--- config.mk ---
export PLATFORM = ihp-sg13g2
export DESIGN_NAME = jzjpcc_fetch_unit
export DESIGN_NICKNAME = d
export VERILOG_FILES = /design/src/rtl/jzjpcc_fetch_unit.sv
export SDC_FILE = /design/constraint.sdc
export NUM_CORES = 1
export LEC_CHECK = 0
export BUFFER_PORTS_ARGS = -buffer_cell sg13g2_buf_2
export CAP_MARGIN = 20
export CELL_PAD_IN_SITES_DETAIL_PLACEMENT = 1
export CELL_PAD_IN_SITES_GLOBAL_PLACEMENT = 2
export CORE_MARGIN = 20
export CORE_UTILIZATION = 30
export CTS_CLUSTER_SIZE = 4
export DETAILED_ROUTE_END_ITERATION = 10
export PLACE_DENSITY = 0.81
export SYNTH_ARGS = -nofsm -noshare
export SYNTH_HDL_FRONTEND = slang
export SYNTH_SLANG_ARGS = --single-unit
--- constraint.sdc ---
create_clock -name clock -period 1.7 [get_ports clock]
set_input_delay 0.085 -clock clock [delete_from_list [all_inputs] [get_ports clock]]
set_output_delay 0.085 -clock clock [all_outputs]
set_load 0.01 [all_outputs]
--- src/rtl/jzjpcc_fetch_unit.sv ---
`default_nettype none
// +----------------------------------------------------------------------------+
// | Module   : jzjpcc_fetch_unit                                                |
// | Brief    : Fetch stage (PC, imem address) plus IF/ID pipeline register.     |
// |            Optional perf counters: JZJPCC_FETCH_PERF_COUNTERS_EN            |
// | Revision : 1.0                                                              |
// +----------------------------------------------------------------------------+
module jzjpcc_fetch_unit #(
  parameter logic [31:0] RESET_VECTOR    = 32'h0000_0000,
  parameter logic [31:0] NOP_INSTRUCTION = 32'h0000_0013
) (
  input  logic        clock,
  input  logic        reset,
  output logic [31:0] instAddr_fetch,
  input  logic [31:0] instData_fetch,
  input  logic        stall_fetch,
  input  logic        flush_decode,
  input  logic        branchTaken_execute,
  input  logic [31:0] branchTarget_execute,
  output logic [31:0] instruction_decode,
  output logic [31:0] pc_decode,
  output logic        valid_decode,
  output logic        misalignedTarget_execute,
  output logic [31:0] stallCount,
  output logic [31:0] flushCount
);

  localparam logic [31:0] c_pc_step = 32'd4;

  logic [31:0] r_pc;
  logic [31:0] w_pc_next;

  // The imem reads pcNext, so its data always tracks r_pc one cycle later.
  always_comb begin
    if (reset)
      w_pc_next = RESET_VECTOR;
    else if (branchTaken_execute)
      w_pc_next = {branchTarget_execute[31:2], 2'b00};
    else if (stall_fetch)
      w_pc_next = r_pc;
    else
      w_pc_next = r_pc + c_pc_step;
  end

  assign instAddr_fetch           = w_pc_next;
  assign misalignedTarget_execute = branchTaken_execute && (branchTarget_execute[1:0] != 2'b00);

  always_ff @(posedge clock) begin
    if (reset)
      r_pc <= RESET_VECTOR;
    else
      r_pc <= w_pc_next;
  end

  always_ff @(posedge clock) begin
    if (reset) begin
      instruction_decode <= NOP_INSTRUCTION;
      pc_decode          <= 32'h0;
      valid_decode       <= 1'b0;
    end else if (flush_decode) begin
      instruction_decode <= NOP_INSTRUCTION;
      pc_decode          <= r_pc;
      valid_decode       <= 1'b0;
    end else if (!stall_fetch) begin
      instruction_decode <= instData_fetch;
      pc_decode          <= r_pc;
      valid_decode       <= 1'b1;
    end
  end

`ifdef JZJPCC_FETCH_PERF_COUNTERS_EN
  logic [31:0] r_stall_count;
  logic [31:0] r_flush_count;

  // Both counters saturate rather than wrap.
  always_ff @(posedge clock) begin
    if (reset) begin
      r_stall_count <= 32'h0;
      r_flush_count <= 32'h0;
    end else begin
      if (stall_fetch && (r_stall_count != 32'hFFFF_FFFF))
        r_stall_count <= r_stall_count + 32'd1;
      if (flush_decode && (r_flush_count != 32'hFFFF_FFFF))
        r_flush_count <= r_flush_count + 32'd1;
    end
  end

  assign stallCount = r_stall_count;
  assign flushCount = r_flush_count;
`else
  assign stallCount = 32'h0;
  assign flushCount = 32'h0;
`endif

endmodule
`default_nettype wire

==> results.md, run 1 <==
- Status: complete, but fails checks
- Failing checks: fanout limit
- Setup Viol. Count Final: 0
- Setup crit start kind: register
- Critical path depth: 8
- Vias in the first global route: 5,077
- Least-Margin Pin Slew: 0.375 ns
- Max VDD drop: 0.00778 V
- CP peak stage delay: 0.21 ns
- Fin crit share: 96.1%
- Root buffer cell: buf_8
- Detailed Place HPWL: 19,900 um
- Area of the die: 46,600 um^2
- Setup Skew: 0.00749 ns
- Ant. Diodes: 0
- Layout area overhead: 45.5%
- Post-synth top area share: 51.3%
- Clk buf depth: 2
- Die H: 216 um
- Warnings, synthesis: 1
- Cell taking the most area after synthesis: dfrbpq_1
- RSZ-0062 raised after global routing: true
- Max Freq: 0.612 GHz
- Die X: 216 um
- Worst Path Max Fanout: 5
- Max-fanout violation count: 1
- CP Cell Sequence: and4_2 > nand4_1 > buf_2 > buf_8 > nor4_2 > xnor2_1 > o21ai_1 > buf_2
- Tap Count: 0
- Arrival time worst endpoint: 1.55 ns
- Critical Path RT: 1.62 ns
- Max_slew headroom: 85.1%
- Ports placed on the boundary: 231
- Routed Antenna Nets: 0
- Congestion Overflow GR: 0
- # placed instances: 872
- Number of buffers and inverters on the critical path: 3
- CP endpoint kind: output port
- Worst Setup SP: r_pc[21]$_SDFF_PP0_
- Capture point of the worst path: instAddr_fetch[31]
- Via Count: 4,722
- Post-synth cell types: 28
- Total GRT Usage: 7.01%
- Port bufs: 166
- Antenna violations before repair: 0
- Most frequent cell on the critical path: buf_2
- CP top delay family: simple AND/OR/NAND/NOR gates
- Reg area: 4780 um^2
- CP Class: reg -> out
- DRC errors left: 0
- DP Worst Slack: 0.0939 ns
- H-Tree Depth: 4
- Area of the multi-input gates: 3660 um^2
- Starting Density: 31.1%
- Post-Route WL: 25,600 um
- Drt first pass iters: 4
- Share of post-route cells with drive strength above 1: 24.1%
- Final Cell Area: 13,500 um^2
- Core ar.: 29,800 um^2
- Clock Sinks: 97
- Top cells by area, synth: dfrbpq_1 (51%), a21oi_1 (11%), nand2_1 (8.6%)
- Final Max Slew Viols: 0
- Row count: 45
- Fin nets: 1,036
- Worst-skew pair later-pin latency: 0.30 ns
- CTS tree: done
- Post-Synthesis Cells: 601
- CTS clock-pin slew for the worst setup and hold paths: 0.03 ns
- GPL Wtd Cong: 0.550
- Maxcap violations: 0
- Worst min path class: in -> reg
- Sequential-to-total area share from yosys stat: 51.3%
- First-pass GRT wire length: 36,200 um
- #FFs+latches synth: 97
- Dominant synthesized flop cell: dfrbpq_1
- Hold Violations, Final: 0
- WL/cell: 26.1 um
- Fin util: 45.3%
- Static leakage: 1.00 uW
- Initial DRC Count: 152
- Slack of the critical path: 0.0664 ns
- DP Area: 11,500 um^2
- Avg Vias per Cell: 4.82
- Power Density: 442 nW/um^2
- CP max-delay cell: dfrbpq_2
- Internal reg-to-reg setup slack: 0.35 ns
- Post-layout minimum cycle time: 1.63 ns
- Tot Pwr: 5960 uW
- Mean Syn Cell Area: 15.4 um^2
- Final cell count without fillers: 980
- Largest net degree at the start of global routing: 17
- Reg2Reg Launch Point: r_pc[5]$_SDFF_PP0_
- R2R cell count: 7
- Mapped Area: 9270 um^2
- Final-layout fill cell count: 2,157
- Top cells by count, synth: a21oi_1 (110), nand2_1 (110), buf_1 (102), dfrbpq_1 (97), nand2b_1 (30)
- RR Endpoint: r_pc[25]$_SDFF_PP0_
- Num CTS Buffers: 17
==> report_power, final <==
part	switching, uW	internal (uW)
clock network	740	1440
registers	46.4	3200
logic	299	237
total	1090	4880
==> stage by stage <==
step | hold slack (ns) | TNS, ns
after CTS | 0.000614 | 0
after detailed placement | 0.275 | 0
after global placement | 0.265 | 0
after global routing | 0.00181 | -0.173
after floorplan | 0.200 | 0
final | 0.0186 | 0
==> sequential cells by signal, indices dropped and copies added (netlist names) <==
| signal | cells |
|---|---|
| instruction_decode | 32 |
| pc_decode | 32 |
| r_pc | 32 |
| valid_decode | 1 |
==> worst min path at each step <==
stage / cells after the start / from / slack, ns / end
after CTS: 3 / branchTarget_execute[15] / 0.0006 / r_pc[15]$_SDFF_PP0_
after global routing: 3 / instData_fetch[4] / 0.002 / instruction_decode[4]$_SDFFE_PP1N_
final: 3 / branchTarget_execute[20] / 0.02 / r_pc[20]$_SDFF_PP0_
after detailed placement: 3 / instData_fetch[8] / 0.28 / instruction_decode[8]$_SDFFE_PP0N_
after global placement: 3 / instData_fetch[22] / 0.27 / instruction_decode[22]$_SDFFE_PP0N_
after floorplan: 2 / instData_fetch[10] / 0.20 / instruction_decode[10]$_SDFFE_PP0N_
==> metal layers <==
| metal | wire [um] | track usage [%] | share of wire (%) | vias up |
|---|---|---|---|---|
| Metal2 | 14000 | 17.1 | 55 | 2127 |
| Metal5 | 0 | 0 | 0 | - |
| Metal1 | - | - | - | 2585 |
| Metal4 | 79 | 0 | 0.31 | 0 |
| Metal3 | 11500 | 11.5 | 45 | 10 |
==> what timing repair did <==
item,in CTS,in global routing
hold buffers,44,0
pin swaps,8,32
setup buffers,8,24
resized for setup,10,35
endpoints found under the hold margin,45,0
gates cloned,0,0
endpoints found under the setup margin,19,18
==> cell families (layout without fill, tap and decap cells) <==
family | after synthesis | in the layout | synth area share, %
AOI/OAI and AO/OA | 137 | 137 | 13.4
xor gates and xnor gates | 27 | 27 | 4.23
buffers and inverters | 123 | 343 | 10.0
DFF | 97 | 97 | 51.3
muxes | 3 | 3 | 0.587
other | 2 | 161 | 0.157
and+or+nand+nor | 212 | 212 | 20.3
==> placed cells by master (no fill, tap or decap), drive strengths merged, types with 24 or more instances in the layout <==
master,Yosys,layout
buf,110,271
nand2,110,110
a21oi,110,110
tiehi,1,97
dfrbpq,97,97
tielo,1,64
dlygate4sd3,0,44
nand2b,30,30
inv,13,28
o21ai,27,27
xnor2,24,24
==> cell type report <==
| type | count | share of cell area [%] |
|---|---|---|
| Multi-Input combinational cell | 379 | 27.2 |
| Clock buffer | 17 | 5.56 |
| Tie cell | 161 | 8.66 |
| Timing Repair Buffer | 298 | 22.0 |
| Sequential cell | 97 | 35.4 |
| Clock inverter | 15 | 0.605 |
| Inverter | 13 | 0.538 |
==> worst register-to-register path: cells and delay by family, from the launching register on <==
kind / cells / stage delay [ns]
and+or+nand+nor: 3 / 0.49
buffers and inverters: 2 / 0.23
AOI/OAI and AO/OA: 1 / 0.07
xor gates and xnor gates: 1 / 0.18
DFF: 1 / 0.24
Power figures use the tool's default switching activity.
==> run 2: changes to the inputs <==
--- a/config.mk
+++ b/config.mk
@@ -10,10 +10,10 @@
 export CELL_PAD_IN_SITES_DETAIL_PLACEMENT = 1
 export CELL_PAD_IN_SITES_GLOBAL_PLACEMENT = 2
 export CORE_MARGIN = 20
-export CORE_UTILIZATION = 30
+export CORE_UTILIZATION = 27
 export CTS_CLUSTER_SIZE = 4
 export DETAILED_ROUTE_END_ITERATION = 10
-export PLACE_DENSITY = 0.81
+export PLACE_DENSITY = 0.77
 export SYNTH_ARGS = -nofsm -noshare
 export SYNTH_HDL_FRONTEND = slang
 export SYNTH_SLANG_ARGS = --single-unit
==> constraint.sdc (replaced) <==
create_clock -name clock -period 1.35 [get_ports clock]
set_input_delay 0.0675 -clock clock [delete_from_list [all_inputs] [get_ports clock]]
set_output_delay 0.0675 -clock clock [all_outputs]
set_load 0.01 [all_outputs]
==> run 2 against run 1 <==
  * The run ends with fanout limit, setup timing unresolved
  * Sequential power is 25% higher
  * Utilization is 3.4 points lower
  * Sequential cell count stayed put
  * Global-route usage is 0.26 points lower
  * Largest power group unchanged
  * Highest routed layer unchanged
==> results.md, run 2 (synthesized netlist as in run 1, its figures left out) <==
- Status: complete, but fails checks
- Failing checks: fanout limit, setup timing
- CP top delay family: simple AND/OR/NAND/NOR gates
- Min-Delay Startpoint: branchTarget_execute[12]
- Hold depth: 3
- Number of buffers and inverters on the critical path: 2
- Largest registers: instruction_decode: 32 flops, pc_decode: 32 flops, r_pc: 32 flops
- Area of the multi-input gates: 3750 um^2
- Setup crit start kind: register
- CP Class: reg -> out
- Net Sw Frac: 18.5%
- Reg area: 4760 um^2
- Final Max Slew Viols: 0
- Internal reg-to-reg setup slack: 0.06 ns
- Reg2Reg Launch Point: r_pc[3]$_SDFF_PP0_
- Fin crit share: 117%
- CTS clock-pin slew for the worst setup and hold paths: 0.03 ns
- Clk pwr share: 36.5%
- Hold Violations, Final: 0
- Least-Margin Pin Slew: 0.427 ns
- Logic pwr share: 9.8%
- Setup Viol. Count Final: 25
- Tap Count: 0
- Die H: 225 um
- Hold EP: r_pc[12]$_SDFF_PP0_
- Static leakage: 1.21 uW
- CP peak stage delay: 0.28 ns
- Die X: 225 um
- Setup TNS: -3.92 ns
- Flop pwr share: 53.7%
- Drt first pass iters: 4
- WL/cell: 25.7 um
- Slack of the critical path: -0.226 ns
- Area of the die: 50,800 um^2
- Core ar.: 33,500 um^2
- Routed Antenna Nets: 0
- Port bufs: 166
- Detailed Place HPWL: 20,600 um
- Root buffer cell: buf_8
- Max_slew headroom: 83.0%
- First-pass GRT wire length: 38,500 um
- Most frequent cell on the critical path: nor4_2
- Max VDD drop: 0.0262 V
- DRC errors left: 0
- Arrival time worst endpoint: 1.51 ns
- CP endpoint kind: output port
- Row count: 48
- RR Endpoint: r_pc[29]$_SDFF_PP0_
- P_sw: 1410 uW
- Worst Path Max Fanout: 6
- Ports placed on the boundary: 231
- DP Area: 11,800 um^2
- Post-layout minimum cycle time: 1.58 ns
- Initial DRC Count: 212
- Power Density: 540 nW/um^2
- Clock Sinks: 97
- Avg Vias per Cell: 4.71
- Max Freq: 0.635 GHz
- Layout area overhead: 51.4%
- CP Cell Sequence: nand3b_1 > or3_2 > nor4_2 > buf_1 > nor3_2 > nor4_2 > buf_2
- Largest net degree at the start of global routing: 17
- GPL Wtd Cong: 0.569
- Via Count: 4,822
- Congestion Overflow GR: 0
- Fin nets: 1,079
- Worst min path class: in -> reg
- Vias in the first global route: 5,320
- Num CTS Buffers: 17
- Commonest non-fill, non-tap cell in the layout: buf_2
- Setup Skew: 0.00840 ns
- Total GRT Usage: 6.75%
- RSZ-0062 raised after global routing: true
- Antenna violations before repair: 0
- R2R cell count: 7
- Critical Path RT: 1.28 ns
- Worst-skew pair later-pin latency: 0.30 ns
- Leading cell types in the layout, fill and taps excluded: buf_2 (176), nand2_1 (108), a21oi_1 (102)
- Final Cell Area: 14,000 um^2
- Post-Route WL: 26,300 um
- CTS tree: done
- Ant. Diodes: 0
- H-Tree Depth: 4
- Clk buf depth: 2
- Starting Density: 27.6%
- CP max-delay cell: or3_2
- Max-fanout violation count: 1
- Internal power: 6180 uW
- Share of post-route cells with drive strength above 1: 24.2%
- Final-layout fill cell count: 2,409
- Maxcap violations: 0
## run 2: changes by cell type in the layout (fill, tap and decap cells not counted), sizes merged
cell and delta:
buf +35, dlygate4sd3 +8
## run 2: worst min-delay path: cells and delay by family
family | cells | cell delay (ns)
AO/OA/AOI/OAI | 2 | 0.12
buffers and inverters | 1 | 0.05
## run 2: area by class of cell
class | count | share of cell area [%]
Sequential cell | 97 | 33.9
Inverter | 13 | 0.504
Multi-Input combinational cell | 379 | 26.7
Clock inverter | 15 | 0.582
Timing Repair Buffer | 341 | 24.6
Tie cell | 161 | 8.32
Clock buffer | 17 | 5.34
## run 2: timing repair
item	4_1_cts	5_1_grt
pin swaps	37	40
hold buffers	51	1
endpoints found under the setup margin	26	35
setup buffers	17	19
gates resized for setup	28	21
hold endpoints to repair	51	1
## run 2: per-stage QoR
stage	util, %	setup slack [ns]	std cells	total power, uW	hold WS, ns
after floorplan	-	0.0758	760	4450	0.182
after global placement	35.3	0.0599	906	4710	0.250
after detailed placement	35.3	0.0369	906	4720	0.255
after CTS	41.1	-0.241	1006	7630	0.000317
after global routing	41.9	-0.324	1023	7880	0.0166
final	41.9	-0.226	1023	7580	0.0130
## run 2: how the worst max path moves through the flow
| stage | cells after the start | start | slack [ns] | endpoint |
|---|---|---|---|---|
| after floorplan | 7 | r_pc[20]$_SDFF_PP0_ | 0.08 | instAddr_fetch[29] |
| after global placement | 7 | r_pc[14]$_SDFF_PP0_ | 0.06 | instAddr_fetch[23] |
| after detailed placement | 7 | r_pc[25]$_SDFF_PP0_ | 0.04 | instAddr_fetch[30] |
| after CTS | 6 | r_pc[15]$_SDFF_PP0_ | -0.24 | instAddr_fetch[28] |
| after global routing | 7 | r_pc[14]$_SDFF_PP0_ | -0.32 | instAddr_fetch[30] |
| final | 7 | r_pc[3]$_SDFF_PP0_ | -0.23 | instAddr_fetch[29] |
## run 2: layer usage
| metal | wire length (um) | up-vias | track usage, % |
|---|---|---|---|
| Metal5 | 0 | - | 0 |
| Metal4 | 95 | 0 | 0 |
| Metal3 | 11500 | 19 | 10.9 |
| Metal2 | 14700 | 2122 | 16.7 |
| Metal1 | - | 2681 | - |
## run 2: power by group through the flow
| stage | sequential [uW] | combinational, uW | clock [uW] |
|---|---|---|---|
| floorplan | 4120 | 338 | 0 |
| global placement | 4100 | 614 | 0 |
| detailed placement | 4100 | 616 | 0 |
| CTS | 4070 | 726 | 2840 |
| global route | 4080 | 837 | 2970 |
| finish | 4070 | 746 | 2760 |
